File: config.mk
export PLATFORM = ihp-sg13g2
export DESIGN_NAME = bconv_binpool_flat
export DESIGN_NICKNAME = d
export VERILOG_FILES = /design/src/rtl/bnn_pkg.sv /design/src/rtl/bconv_binpool_if.sv /design/src/rtl/bnn_pool_linebuf.sv /design/src/rtl/bconv_binpool.sv /design/src/flat_wrapper.sv
export SDC_FILE = /design/constraint.sdc
export NUM_CORES = 1
export LEC_CHECK = 0
export BUFFER_PORTS_ARGS = -buffer_cell sg13g2_buf_2
export CORE_MARGIN = 20
export CORE_UTILIZATION = 30
export CTS_BUF_LIST = sg13g2_buf_8
export CTS_CLUSTER_DIAMETER = 50
export DETAILED_ROUTE_END_ITERATION = 8
export HOLD_SLACK_MARGIN = 0.02
export PLACE_DENSITY = 0.46
export SETUP_SLACK_MARGIN = 0.1
export SYNTH_ARGS = -nofsm -noshare
export SYNTH_HDL_FRONTEND = slang
export SYNTH_SLANG_ARGS = --single-unit
File: constraint.sdc
create_clock -name clk -period 5.6 [get_ports clk]
set_input_delay 0.28 -clock clk [delete_from_list [all_inputs] [get_ports clk]]
set_output_delay 0.28 -clock clk [all_outputs]
set_load 0.005 [all_outputs]
File: src/rtl/bnn_pkg.sv
// ---------------------------------------------------------------
// bnn_pkg : shared types and constants for the binary-NN stages
// rev 1.0
// ---------------------------------------------------------------
`default_nettype none

package bnn_pkg;
  localparam int POP_W          = 4;
  localparam int THRESH_DEFAULT = 5;

  typedef enum logic {RUN = 1'b0, DONE = 1'b1} binpool_state_t;
  typedef logic [POP_W-1:0] pop_t;
endpackage

`default_nettype wire

File: src/rtl/bconv_binpool_if.sv
// ---------------------------------------------------------------
// bconv_binpool_if : valid/ready popcount stream into the pooling stage
// rev 1.0
// ---------------------------------------------------------------
`default_nettype none

interface bconv_binpool_if;
  import bnn_pkg::*;

  logic in_valid;
  logic in_ready;
  pop_t in_pop;

  modport master (output in_valid, output in_pop, input in_ready);
  modport slave  (input in_valid, input in_pop, output in_ready);
endinterface

`default_nettype wire

File: src/rtl/bnn_pool_linebuf.sv
// ---------------------------------------------------------------
// bnn_pool_linebuf : one-bit-per-entry line buffer, combinational read
// rev 1.0
// ---------------------------------------------------------------
`default_nettype none

module bnn_pool_linebuf #(
  parameter  int DEPTH = 13,
  localparam int AW    = (DEPTH > 1) ? $clog2(DEPTH) : 1
) (
  input  logic          clk,
  input  logic          rst,
  input  logic          we,
  input  logic [AW-1:0] idx,
  input  logic          wdata,
  output logic          rdata
);
  logic [DEPTH-1:0] mem;

  always_ff @(posedge clk) begin
    if (rst) begin
      mem <= '0;
    end else if (we) begin
      mem[idx] <= wdata;
    end
  end

  assign rdata = mem[idx];
endmodule

`default_nettype wire

File: src/rtl/bconv_binpool.sv
// ---------------------------------------------------------------
// bconv_binpool : threshold conv popcounts and 2x2 OR-pool into a frame
// rev 1.0
// ---------------------------------------------------------------
`default_nettype none

module bconv_binpool
  import bnn_pkg::*;
#(
  parameter  int IN_H   = 26,
  parameter  int IN_W   = 26,
  parameter  int THRESH = THRESH_DEFAULT,
  localparam int OUT_H  = IN_H / 2,
  localparam int OUT_W  = IN_W / 2
) (
  input  logic                   clk,
  input  logic                   rst,
  bconv_binpool_if.slave         in_if,
  output logic [OUT_H*OUT_W-1:0] frame_o,
  output logic                   frame_valid,
  output logic                   done
);
  localparam int RW = (IN_H > 1) ? $clog2(IN_H) : 1;
  localparam int CW = (IN_W > 1) ? $clog2(IN_W) : 1;
  localparam int LW = (OUT_W > 1) ? $clog2(OUT_W) : 1;
  localparam int FW = (OUT_H * OUT_W > 1) ? $clog2(OUT_H * OUT_W) : 1;
  localparam logic [RW-1:0] LAST_ROW = RW'(IN_H - 1);
  localparam logic [CW-1:0] LAST_COL = CW'(IN_W - 1);

  binpool_state_t state;
  logic [RW-1:0]  row;
  logic [CW-1:0]  col;
  logic           pair;

  logic           accept;
  logic           bit_in;
  logic           pooled;
  logic           last_px;
  logic           lb_we;
  logic           lb_rd;
  logic [LW-1:0]  lb_idx;
  logic [FW-1:0]  frame_idx;

  assign in_if.in_ready = (state == RUN) && !rst;
  assign accept         = in_if.in_valid && in_if.in_ready;
  assign bit_in         = (32'(in_if.in_pop) >= 32'(THRESH));
  assign pooled         = pair | bit_in;
  assign last_px        = (row == LAST_ROW) && (col == LAST_COL);
  assign lb_idx         = LW'(col >> 1);
  assign frame_idx      = FW'(row >> 1) * FW'(OUT_W) + FW'(col >> 1);

  // Even rows park the horizontal pair result; odd rows merge it into the frame.
  assign lb_we = accept && col[0] && !row[0];

  bnn_pool_linebuf #(.DEPTH(OUT_W)) u_linebuf (
    .clk   (clk),
    .rst   (rst),
    .we    (lb_we),
    .idx   (lb_idx),
    .wdata (pooled),
    .rdata (lb_rd)
  );

  always_ff @(posedge clk) begin
    if (rst) begin
      state       <= RUN;
      row         <= '0;
      col         <= '0;
      pair        <= 1'b0;
      frame_o     <= '0;
      frame_valid <= 1'b0;
      done        <= 1'b0;
    end else begin
      done <= 1'b0;
      case (state)
        RUN: begin
          if (accept) begin
            if (accept && col[0] && row[0]) begin
              frame_o[frame_idx] <= lb_rd | pooled;
            end
            if (last_px) begin
              state       <= DONE;
              done        <= 1'b1;
              frame_valid <= 1'b1;
              row         <= '0;
              col         <= '0;
              pair        <= 1'b0;
            end else begin
              frame_valid <= 1'b0;
              if (!col[0]) begin
                pair <= bit_in;
              end
              if (col == LAST_COL) begin
                col <= '0;
                row <= row + 1'b1;
              end else begin
                col <= col + 1'b1;
              end
            end
          end
        end
        DONE:    state <= RUN;
        default: state <= RUN;
      endcase
    end
  end
endmodule

`default_nettype wire

File: src/flat_wrapper.sv
// flat-port wrapper written by rule: the top's interface ports become plain ports
module bconv_binpool_flat import bnn_pkg::*;
#(
  parameter  int IN_H   = 26,
  parameter  int IN_W   = 26,
  parameter  int THRESH = THRESH_DEFAULT,
  localparam int OUT_H  = IN_H / 2,
  localparam int OUT_W  = IN_W / 2
)
  (clk, rst, frame_o, frame_valid, done, in_if_in_valid, in_if_in_pop, in_if_in_ready);
  bconv_binpool_if in_if_i ();
  input  logic clk;
  input  logic rst;
  output logic [OUT_H*OUT_W-1:0] frame_o;
  output logic frame_valid;
  output logic done;
  input wire logic [$bits(in_if_i.in_valid)-1:0] in_if_in_valid;
  input wire logic [$bits(in_if_i.in_pop)-1:0] in_if_in_pop;
  output wire logic [$bits(in_if_i.in_ready)-1:0] in_if_in_ready;
  assign in_if_i.in_valid = in_if_in_valid;
  assign in_if_i.in_pop = in_if_in_pop;
  assign in_if_in_ready = in_if_i.in_ready;
  bconv_binpool #(.IN_H(IN_H), .IN_W(IN_W), .THRESH(THRESH)) u_core (.clk(clk), .rst(rst), .in_if(in_if_i), .frame_o(frame_o), .frame_valid(frame_valid), .done(done));
endmodule
### After elaboration in Yosys (flattened, before gate mapping)

Index checks and enable logic that the tools add are counted.

| storage, ports and cells | value |
|---|---|
| bits in registers | 196 |
| bits in latches | 0 |
| bits in writable memories | 0 |
| memory bits (read-only) | 0 |
| bits of input ports | 7 |
| output and inout bits | 172 |
| word-level logic and storage cells | 56 |
| memories | 0 |

| cells by class | value |
|---|---|
| add/sub/neg operators | 3 |
| multiply operators | 1 |
| divide/modulo/power cells | 0 |
| order comparisons | 5 |
| equal/unequal tests | 3 |
| shifts and indexed selects | 0 |
| muxes and demuxes | 17 |
| bitwise logic cells | 3 |
| reductions and logical operators | 16 |

Operator list:

| kind | number |
|---|---|
| bitwise mux 169 bit | 1 |
| 2-to-1 mux 5 bit | 4 |
| bitwise mux 13 bit | 1 |
| adder 5 x 1 -> 5 bit (second input constant) | 2 |
| equality test 5 bit (second input constant) | 2 |
| less-than comparator 8 x 9 -> 1 bit (second input constant) | 1 |
| AND reduction 3 bit | 3 |
| adder 8 x 4 -> 8 bit | 1 |
| demux 1 bit (select 8 bit) | 1 |
| greater-or-equal comparator 8 x 1 -> 1 bit (second input constant) | 1 |
| logical AND 1 bit | 8 |
| multiplier 4 x 4 -> 8 bit (second input constant) | 1 |
| 2-to-1 mux 1 bit | 7 |
| less-than comparator 4 x 5 -> 1 bit (second input constant) | 1 |
| binary-select mux 1 bit (select 4 bit) | 1 |
| demux 1 bit (select 4 bit) | 1 |
| greater-or-equal comparator 4 x 1 -> 1 bit (second input constant) | 1 |
| greater-or-equal comparator 4 x 3 -> 1 bit (second input constant) | 1 |
| zero test 1 bit | 2 |
| != test 2 bit (second input constant) | 1 |
| bitwise OR 1 bit | 2 |
| case mux 1 bit (2 select lines) | 1 |
| AND reduction 2 bit | 1 |
| nonzero test 2 bit | 1 |
| other kinds (2) | 2 |

### Depth between registers and ports, before layout

Gate-level depths: netlist (run 1).

| logic depth | value |
|---|---|
| depth after elaboration | 7 |
| mapped depth | 13 |
| mapped depth without buffers | 8 |

### Modules after synthesis

From an unflattened synthesis (run 1), not the netlist that was laid out.

| unflattened totals | value |
|---|---|
| cells, all modules | 1177 |
| area, all modules | 20126.9 um2 |

Modules (own cells, without submodules):

| module | instances | cells an instance | area each (um2) | sequential area each (um2) |
|---|---|---|---|---|
| bconv_binpool | 1 | 1091 | 18702.7 | 8916.0 |
| bnn_pool_linebuf | 1 | 86 | 1424.2 | 636.9 |

### Worst setup path after synthesis (run 1)

Ideal clock, no wire load.

| timing | value |
|---|---|
| path type | register to register |
| start | register u_core.row[2] |
| end | register u_core.frame_o[57] |
| setup time | 0.122 ns |
| data arrival time | 1.786 ns |
| required time | 5.478 ns |
| slack | 3.692 ns |
| cell stages (with the launch flop) | 13 |
| clock period less this slack | 1.908 ns |
| cells stage by stage | dfrbpq_1 -> buf_8 -> xnor2_1 -> xnor2_1 -> xnor2_1 -> buf_4 -> a22oi_1 -> xor2_1 -> nand2_1 -> buf_4 -> buf_8 -> nor4_1 -> mux2_1 |

| on the way | value |
|---|---|
| word-level cells in the longest chain between the ends | 7 |
| elaborated cells on any way between the ends | 8 |
| classes of those cells | add/sub: 1; mul: 1; order compare: 2; mux: 3; reduce/logical: 1 |

Ends and longest elaborated chain:

| element | RTL line | RTL |
|---|---|---|
| from (decl) | bconv_binpool.sv:31 | `logic [RW-1:0] row;` |
| from (signal assigned) | bconv_binpool.sv:95 | `row <= row + 1'b1;` |
| multiplier 4 x 4 -> 8 bit (*) | bconv_binpool.sv:50 | `assign frame_idx = FW'(row >> 1) * FW'(OUT_W) + FW'(col >> 1);` |
| adder 8 x 4 -> 8 bit (*) | bconv_binpool.sv:50 |  |
| less-than comparator 8 x 9 -> 1 bit (implied by the code) / greater-or-equal comparator 8 x 1 -> 1 bit (equally long branches) | bconv_binpool.sv:79 | `frame_o[frame_idx] <= lb_rd \| pooled;` |
| logical AND 1 bit (implied by the code) | bconv_binpool.sv:79 |  |
| 2-to-1 mux 1 bit (implied by the code) | bconv_binpool.sv:79 |  |
| demux 1 bit (select 8 bit) (*) | bconv_binpool.sv:79 |  |
| bitwise mux 169 bit (*) | bconv_binpool.sv:79 |  |
| to (signal, indexed assignment) | bconv_binpool.sv:79 |  |
| to (decl) | bconv_binpool.sv:19 | `output logic [OUT_H*OUT_W-1:0] frame_o,` |

Every way passes the cells marked *; elsewhere a longest branch is shown, timed or not.
A chain may end at the register's enable or synchronous reset.

### Worst setup path in the final report (run 1)

| timing | value |
|---|---|
| start | register u_core.row[1] |
| end | register u_core.frame_o[73] |

The elaborated chain is that of the path after synthesis.

==> results of run 1 <==
==> metrics by stage <==
step | power (mW) | util | setup WS, ns
detailed placement | 1.97 | 0.341 | 2.62
finish | 3.01 | 0.358 | 2.63
global route | 3.11 | 0.358 | 2.28
floorplan | 1.95 | - | 3.69
CTS | 3.04 | 0.358 | 2.60
global placement | 1.97 | 0.341 | 2.70
==> worst reg2reg max path, stage delays in order, from the launching register on <==
cell	delay (ns)
dfrbpq_1	0.22
buf_1	0.20
nand2b_1	0.20
mux2_1	0.18
xnor2_1	0.20
nand2_1	0.11
a221oi_1	0.23
xor2_1	0.34
buf_1	0.27
buf_1	0.22
buf_1	0.18
buf_1	0.21
nand3_1	0.15
mux2_1	0.15
==> sequential cells by signal, indices dropped and copies added, names as in the netlist <==
register / cells
u_core.frame_valid: 1
u_core.frame_o: 169
u_core.row: 5
u_core.state: 1
u_core.col: 5
u_core.pair: 1
u_core.u_linebuf.mem: 13
==> kinds of logic (layout without fill, tap and decap cells) <==
logic type,Yosys count,in the layout
flip-flops,195,195
buffers and inverters,139,389
multiplexers,181,181
AND/OR/NAND/NOR,538,538
XOR/XNOR,22,22
other,1,195
AO/OA/AOI/OAI,62,62
==> routing by layer <==
metal | share of wire | global-route usage | vias to the layer above
Metal5 | 0 | 0 | -
Metal4 | 0.016 | 0.00142 | 0
Metal3 | 0.46 | 0.117 | 94
Metal2 | 0.52 | 0.169 | 4051
Metal1 | - | - | 4820
==> cell type report <==
class,count,area [um2],share of cell area
timing repair buffer,329,2710,0.110
multi-input combinational,803,9750,0.396
clock inverter,3,16.3,0.000663
clock buffer,49,1160,0.0469
tie,195,1420,0.0574
sequential,195,9550,0.388
inverter,8,43.5,0.00177
==> how the worst min path moves through the flow <==
stage | start | endpoint | slack (ns)
2_1_floorplan | u_core.u_linebuf.mem[2]$_SDFFE_PP0P_ | u_core.u_linebuf.mem[2]$_SDFFE_PP0P_ | 0.27
3_3_place_gp | u_core.frame_o[128]$_SDFFE_PP0P_ | u_core.frame_o[128]$_SDFFE_PP0P_ | 0.29
3_5_place_dp | u_core.frame_o[128]$_SDFFE_PP0P_ | u_core.frame_o[128]$_SDFFE_PP0P_ | 0.29
4_1_cts | in_if_in_valid | u_core.frame_valid$_SDFFE_PP0P_ | 0.24
5_1_grt | in_if_in_valid | u_core.frame_valid$_SDFFE_PP0P_ | 0.27
6_report | in_if_in_valid | u_core.frame_valid$_SDFFE_PP0P_ | 0.27
==> power by group <==
group	internal (mW)	switching, mW
clock network	0.643	0.413
registers	1.89	0.00124
logic	0.0131	0.0534
==> layout by cell type (no fill, tap or decap), types with 27 or more instances in the layout <==
cell type  count
nand3_1       86
buf_1        151
nor4_1        42
mux2_1       178
nand2_1       27
nor2b_1      184
tiehi        195
nor3_1        71
nor4_2        32
nor2_1        38
buf_8         49
dfrbpq_1     195
buf_2        178
==> impl_metrics.tcl, run 1 <==
set metrics [dict create \
    status "finished, violations left" \
    failed_checks "fanout limit" \
    synth_area_um2 21000 \
    syn_area_per_cell_um2 18.4 \
    hold_viol 0 \
    ff2ff_path_depth 13 \
    clock_sinks 195 \
    syn_to_final_growth_pct 17.5 \
    antenna_found_initial 0 \
    wl_metal3_mm 23.1 \
    place.gp.congestion 0.510 \
    wire_per_inst_um 31.8 \
    stdcell_area_um2 24600 \
    maxCapViolations 0 \
    num_antenna_cells 0 \
    min_period_ns 2.97 \
    worstHoldPathCells 5 \
    setup_viol 0 \
    die_w_um 304 \
    start_util 0.305 \
    cp-end-kind "register" \
    io_pins 179 \
    path_depth 13 \
    synth_area_leaders "dfrbpq_1 (46%), mux2_1 (15%), nor2b_1 (8.0%), nand3_1 (3.7%), nor4_2 (3.3%)" \
    finClkSkew_ns 0.0111 \
    r2r_slack_ns 2.63 \
    post_cts_resized 0 \
    cp.buffers_inverters 5 \
    ys_ff_latch 195 \
    core_area_um2 68900 \
    path_cells "buf_1, nand2b_1, mux2_1, xnor2_1, nand2_1, a221oi_1, xor2_1, buf_1, buf_1, buf_1, buf_1, nand3_1, mux2_1" \
    fp.dieH_um 304 \
    whs_ns 0.271 \
    cpMaxStageDelayCell "xor2_1" \
    ys_warn_count 1 \
    drt_iter0_drc 367 \
    synth_flop_cell "dfrbpq_1" \
    seq_area_frac_synth 0.455 \
    cts_buffers 49 \
    relSlewSlack 0.587 \
    num_rows 69 \
    drtAntennaViolNets 0 \
    gr-total-overflow 0 \
    place_inst 1530 \
    final.setup.tns_ns 0 \
    hold_buffers 0 \
    nWellTaps 0 \
    synth_xor_area_frac 0.0152 \
    synthSimpleGateAreaFrac 0.260 \
    cp-start-kind "register" \
    portBuffers 178 \
    critPathKind "reg2reg" \
    track_usage 0.0706 \
    synth_comb_area_leader "simple AND/OR/NAND/NOR gates" \
    worstHoldPathType "in2reg" \
    synthMuxAreaShare 0.159 \
    dieArea_um2 92700 \
    clk_pin_slew_worst_paths_ns 0.03 \
    cp_top_family "buffers and inverters" \
    crit_top_cell "buf_1" \
    crit_end "u_core.frame_o[73]$_SDFFE_PP0P_" \
    drv_fanout 1 \
    power.leakage_nw 2850 \
    rsz0062_at_grt "no" \
    clockRootBuffer "buf_8" \
    nNetsFinal 1588 \
    r2r-end "u_core.frame_o[73]$_SDFFE_PP0P_" \
    required_ns 5.81 \
    r2r_start "u_core.row[1]$_SDFFE_PP0P_" \
    viasPerCell 5.67 \
    synth_top_area_frac 0.455 \
    post-route-period-util 0.531 \
    synth_top_area_cell "dfrbpq_1" \
    fin_cells 1582 \
    insertion_delay_ns 0.33 \
    wl_metal4_um 815 \
    synth_compound_area_frac 0.0303 \
    p_per_area_nw_per_um2 122 \
    yosys.cell_count.top_type "dfrbpq_1" \
    grt_pass1_wl_mm 74.0 \
    drc 0 \
    htreeDepth 5 \
    place_area_um2 23500 \
    postSynthCellCount 1138 \
    wirelength_metal2_mm 26.4 \
    crit_fanout 8 \
    max_stage_delay_ns 0.34 \
    num_vias 8965 \
    grt_max_degree 17 \
    synthTopCellsByCount "dfrbpq_1 (195), nor2b_1 (184), mux2_1 (178)" \
    firstDrtPassIters 4 \
    postCtsSetupBuffers 0 \
    place_hpwl_mm 39.1 \
    clock_path_buffers 3 \
    wl_mm 50.4 \
    grt_pass1_vias 9650 \
    n_fill_cell 4520 \
    ys_types 36 \
    cts_tree "built" \
    startpoint "u_core.row[1]$_SDFFE_PP0P_" \
    worst_pin_slew_ns 1.04 \
    cp.arrival_ns 3.18 \
    ir_drop_mv 2.12 \
    timing.fmax_ghz 0.337 \
    slew_violations 0 \
    drive_gt1_frac 0.181 \
]
Power figures use the tool's default switching activity.
==> run 2, diff against run 1 <==
==> constraint.sdc (replaced) <==
create_clock -name clk -period 3.1 [get_ports clk]
set_input_delay 0.155 -clock clk [delete_from_list [all_inputs] [get_ports clk]]
set_output_delay 0.155 -clock clk [all_outputs]
set_load 0.005 [all_outputs]
==> impl_metrics.tcl, run 2 (synthesized netlist as in run 1, its figures left out) <==
set metrics [dict create \
    status "finished, violations left" \
    failed_checks "fanout limit" \
    grt.busiest_layer "Metal2" \
    num_vias 9084 \
    gr-total-overflow 0 \
    rsz0062_at_grt "no" \
    drive_gt1_frac 0.186 \
    p_per_area_nw_per_um2 219 \
    place.gp.congestion 0.509 \
    clockRootBuffer "buf_8" \
    io_pins 179 \
    portBuffers 178 \
    maxCapViolations 0 \
    nNetsFinal 1620 \
    clock_path_buffers 3 \
    viasPerCell 5.63 \
    drc 0 \
    fin_cells 1614 \
    fp.dieH_um 304 \
    wl_mm 50.4 \
    drv_fanout 1 \
    dieArea_um2 92700 \
    htreeDepth 5 \
    required_ns 3.30 \
    grt_pass1_wl_mm 74.0 \
    die_w_um 304 \
    hold_buffers 0 \
    place_inst 1557 \
    final.setup.tns_ns 0 \
    insertion_delay_ns 0.32 \
    nWellTaps 0 \
    start_util 0.305 \
    post-place-ws_ns 0.313 \
    cp.arrival_ns 2.92 \
    drt_iter0_drc 330 \
    setup_viol 0 \
    timing.fmax_ghz 0.367 \
    cts_buffers 49 \
    relSlewSlack 0.810 \
    cp-end-kind "register" \
    firstDrtPassIters 5 \
    drtAntennaViolNets 0 \
    min_period_ns 2.72 \
    clk_pin_slew_worst_paths_ns 0.03 \
    hold_viol 0 \
    top_register "u_core.frame_o" \
    worstHoldPathType "in2reg" \
    metal2_usage 0.166 \
    critPathKind "reg2reg" \
    wire_per_inst_um 31.2 \
    grt_max_degree 17 \
    cp-start-kind "register" \
    slew_violations 0 \
    antenna_found_initial 0 \
    largest_reg_flops 169 \
    crit_fanout 8 \
    ir_drop_mv 7.34 \
    most-common-layout-cells "dfrbpq_1 (195), tiehi (195), buf_2 (189)" \
    place_hpwl_mm 39.8 \
    power.leakage_nw 2840 \
    finClkSkew_ns 0.00636 \
    grt_use_metal3 0.119 \
    place_area_um2 23700 \
    grt_pass1_vias 9752 \
    post-route-period-util 0.878 \
    stdcell_area_um2 24900 \
    track_usage 0.0705 \
    fin_ws_ns 0.379 \
    clock_sinks 195 \
    core_area_um2 68900 \
    reg_top3 "u_core.frame_o (169), u_core.u_linebuf.mem (13)" \
    num_rows 69 \
    syn_to_final_growth_pct 18.8 \
    grt.metal4_usage 0.00179 \
    num_antenna_cells 0 \
    cts_tree "built" \
    worst_pin_slew_ns 0.477 \
    whs_ns 0.129 \
]
==> run 2: changes by cell type in the layout (fill, tap and decap cells not counted), sizes merged <==
cell and delta:
buf +32
==> run 2: metal layers <==
layer,share of wire,routed length (um)
Metal2,0.52,26200
Metal4,0.018,925
Metal3,0.46,23200
Metal5,0.00024,12
==> run 2: worst paths after layout <==
kind	startpoint	end	slack [ns]	cells after the start
max reg2reg	u_core.row[2]$_SDFFE_PP0P_	u_core.frame_o[17]$_SDFFE_PP0P_	0.38	12
min	in_if_in_valid	u_core.frame_valid$_SDFFE_PP0P_	0.13	5
max	u_core.row[2]$_SDFFE_PP0P_	u_core.frame_o[17]$_SDFFE_PP0P_	0.38	12
min reg2reg	u_core.u_linebuf.mem[2]$_SDFFE_PP0P_	u_core.u_linebuf.mem[2]$_SDFFE_PP0P_	0.30	2
==> run 2: layout make-up <==
cell class              instances  area [um2]
fillers                      4507       43900
multi-input cells             803        9750
flip-flops and latches        195        9550
repair buffers                361        2990
tie cells                     195        1420
clock buffers                  49        1160
inverters                       8        43.5
clock inverters                 3        16.3
==> run 2: metrics by stage <==
step	power (mW)	utilization
finish	5.45	0.362
detailed placement	3.56	0.344
CTS	5.49	0.361
global placement	3.57	0.344
global route	5.61	0.362
floorplan	3.52	-
==> run 2: critical path, stage by stage (launching register included) <==
cell	delay, ns
dfrbpq_1	0.19
buf_1	0.17
buf_1	0.21
buf_1	0.18
inv_1	0.17
o21ai_1	0.12
o21ai_1	0.07
a221oi_1	0.17
xor2_1	0.35
nand2_1	0.33
buf_1	0.20
nor4_1	0.23
mux2_1	0.21
==> run 2: what timing repair did <==
item | in CTS | in global routing
gates resized for setup | 0 | 0
setup buffers | 0 | 5
endpoints found under the hold margin | 0 | 0
setup endpoints to repair | 0 | 33
==> run 2: where the power goes <==
group          total (mW)  switching (mW)  internal (mW)
Combinational       0.123          0.0959         0.0265
Sequential           3.41         0.00232           3.41
Clock                1.92           0.756           1.16
Total                5.45           0.854           4.60
==> run 3, diff against run 2 <==
--- a/config.mk
+++ b/config.mk
@@ -5,12 +5,14 @@
 export SDC_FILE = /design/constraint.sdc
 export NUM_CORES = 1
 export LEC_CHECK = 0
+export ABC_AREA = 1
 export BUFFER_PORTS_ARGS = -buffer_cell sg13g2_buf_2
 export CORE_MARGIN = 20
 export CORE_UTILIZATION = 30
 export CTS_BUF_LIST = sg13g2_buf_8
 export CTS_CLUSTER_DIAMETER = 50
 export DETAILED_ROUTE_END_ITERATION = 8
+export GPL_TIMING_DRIVEN = 1
 export HOLD_SLACK_MARGIN = 0.02
 export PLACE_DENSITY = 0.46
 export SETUP_SLACK_MARGIN = 0.1
==> impl_metrics.tcl, run 3 <==
set metrics [dict create \
    fin_cells 1938 \
    syn_area_per_cell_um2 15.3 \
    drv_fanout 1 \
    wl_mm 54.8 \
    final.setup.tns_ns 0 \
    stdcell_area_um2 25600 \
    place_inst 1885 \
    cp-start-kind "register" \
    pwr-share-clk 0.351 \
    core_area_um2 73200 \
    most-common-layout-cells "nand2_1 (201), buf_1 (200), buf_2 (195), dfrbpq_1 (195), tiehi (195)" \
    synth_top_area_cell "dfrbpq_1" \
    synth_flop_cell "dfrbpq_1" \
    r2r_start "u_core.row[1]$_SDFFE_PP0P_" \
    crit_top_cell "nand3_1" \
    clock_path_buffers 3 \
    syn_to_final_growth_pct 14.4 \
    reg_top3 "u_core.frame_o (169), u_core.u_linebuf.mem (13)" \
    cts_buffers 49 \
    rsz0062_at_grt "no" \
    gr-total-overflow 0 \
    place_hpwl_mm 43.3 \
    clk_pin_slew_worst_paths_ns 0.03 \
    nNetsFinal 1944 \
    seq_area_frac_synth 0.428 \
    whs_ns 0.156 \
    num_vias 10800 \
    firstDrtPassIters 5 \
    regArea_um2 9550 \
    postCtsSetupBuffers 0 \
    failed_checks "fanout limit" \
    synth_area_leaders "dfrbpq_1 (43%), nand4_1 (8.3%), nand3_1 (7.6%), nand2b_1 (6.8%), nand2_1 (6.5%)" \
    num_rows 71 \
    ys_types 32 \
    ir_drop_mv 7.35 \
    drc 0 \
    relSlewSlack 0.742 \
    maxCapViolations 0 \
    ys_warn_count 1 \
    postSynthCellCount 1459 \
    n_fill_cell 4874 \
    io_pins 179 \
    hold_viol 0 \
    place_area_um2 24400 \
    viasPerCell 5.57 \
    startpoint "u_core.row[1]$_SDFFE_PP0P_" \
    insertion_delay_ns 0.32 \
    finalPower_mw 5.50 \
    p_per_area_nw_per_um2 215 \
    timing.fmax_ghz 0.385 \
    cpMaxStageDelayCell "dfrbpq_1" \
    slew_violations 0 \
    drt_iter0_drc 426 \
    post-route-period-util 0.839 \
    grt_pass1_wl_mm 80.8 \
    hold_buffers 1 \
    p_sw_uw 888 \
    multiInputGateArea_um2 9920 \
    required_ns 3.30 \
    drive_gt1_frac 0.179 \
    htreeDepth 5 \
    fp.dieH_um 313 \
    largest_reg_flops 169 \
    status "finished, violations left" \
    dieArea_um2 97900 \
    path_cells "inv_4, nand2_2, nand3_1, nand2_2, nand2b_2, nand3_1, nand3_1, inv_1, a21oi_2, xnor2_1, inv_2, nor2_2, buf_1, buf_1, buf_1, nand3_1, nand2b_1, nor2b_1" \
    crit_end "u_core.frame_o[36]$_SDFFE_PP0P_" \
    swShare 0.161 \
    drtAntennaViolNets 0 \
    synth_top_area_frac 0.428 \
    synthTopCellsByCount "nand2_1 (201), dfrbpq_1 (195), nand3_1 (186)" \
    yosys.cell_count.top_type "nand2_1" \
    r2r_slack_ns 0.50 \
    fin_ws_ns 0.500 \
    ff2ff_path_depth 18 \
    combPwrFrac 0.029 \
    die_w_um 313 \
    portBuffers 178 \
    place.gp.congestion 0.512 \
    top_register "u_core.frame_o" \
    num_antenna_cells 0 \
    r2r-end "u_core.frame_o[36]$_SDFFE_PP0P_" \
    finClkSkew_ns 0.00614 \
    utilization 0.349 \
    critPathKind "reg2reg" \
    ys_ff_latch 195 \
    crit_fanout 8 \
    cts_tree "built" \
    grt_max_degree 17 \
    min_period_ns 2.60 \
    worst_pin_slew_ns 0.647 \
    antenna_found_initial 0 \
    grt_pass1_vias 11000 \
    setup_viol 0 \
    track_usage 0.0728 \
    synth_area_um2 22300 \
    p_seq_frac 0.620 \
    post-place-ws_ns 0.488 \
    clockRootBuffer "buf_8" \
    cp.arrival_ns 2.80 \
    power.internal_mw 4.61 \
    start_util 0.305 \
    post_cts_resized 0 \
    worstHoldPathType "in2reg" \
    clock_sinks 195 \
    layout_commonest_cell "nand2_1" \
    max_stage_delay_ns 0.31 \
    power.leakage_nw 3070 \
    cp-end-kind "register" \
    wire_per_inst_um 28.3 \
    nWellTaps 0 \
]
==> run 3: cell count changes in the layout (fill, tap and decap cells not counted), moves of 37 or more <==
cell and change:
mux2_1 -178, nor4_1 -42, nand2b_1 +157, nand4_1 +166
nand2_1 +174, nor2b_1 -74, nor3_1 -37, nor2b_2 +68
nand3_1 +100
==> run 3: worst max-delay path, delay by kind of cell (launching register included) <==
kind | cells | cell delay, ns
flops | 1 | 0.31
buf+inv | 6 | 0.77
compound gates | 1 | 0.05
simple gates | 10 | 1.14
xor+xnor | 1 | 0.20
==> run 3: how the worst min path moves through the flow <==
stage	startpoint	to	slack, ns	depth (start not counted)
floorplan	u_core.u_linebuf.mem[0]$_SDFFE_PP0P_	u_core.u_linebuf.mem[0]$_SDFFE_PP0P_	0.26	2
global placement	u_core.u_linebuf.mem[12]$_SDFFE_PP0P_	u_core.u_linebuf.mem[12]$_SDFFE_PP0P_	0.28	2
detailed placement	u_core.u_linebuf.mem[1]$_SDFFE_PP0P_	u_core.u_linebuf.mem[1]$_SDFFE_PP0P_	0.28	2
CTS	in_if_in_valid	u_core.frame_valid$_SDFFE_PP0P_	0.11	4
global route	in_if_in_valid	u_core.frame_valid$_SDFFE_PP0P_	0.11	4
finish	in_if_in_valid	u_core.frame_valid$_SDFFE_PP0P_	0.16	4
==> run 3: area by class of cell <==
type | count | area share
multi-input combinational | 1058 | 0.388
clock inverter | 3 | 0.000639
sequential | 195 | 0.374
timing repair buffer | 397 | 0.127
inverter | 41 | 0.00923
clock buffer | 49 | 0.0452
tie | 195 | 0.0554
==> run 3: power groups by stage <==
stage	clock (mW)	sequential [mW]	combinational [mW]
3_3_place_gp	0	3.44	0.155
4_1_cts	1.98	3.41	0.157
6_report	1.93	3.41	0.159
5_1_grt	2.08	3.41	0.182
2_1_floorplan	0	3.44	0.112
3_5_place_dp	0	3.44	0.156
==> run 3: layer usage <==
metal	routed length [um]	vias to the layer above	track usage
Metal4	1010	0	0
Metal3	26100	166	0.126
Metal2	27600	4837	0.169
Metal1	-	5786	-
Metal5	0	-	0
==> run 3: logic make-up (layout without fill, tap and decap cells) <==
kind of cell | after synthesis | in the layout | share of synthesized area
AO/OA/AOI/OAI | 41 | 41 | 0.0180
XOR/XNOR | 13 | 13 | 0.00845
buffers and inverters | 205 | 490 | 0.128
flip-flops | 195 | 195 | 0.428
other | 1 | 195 | 0.000325
AND/OR/NAND/NOR | 1004 | 1004 | 0.418
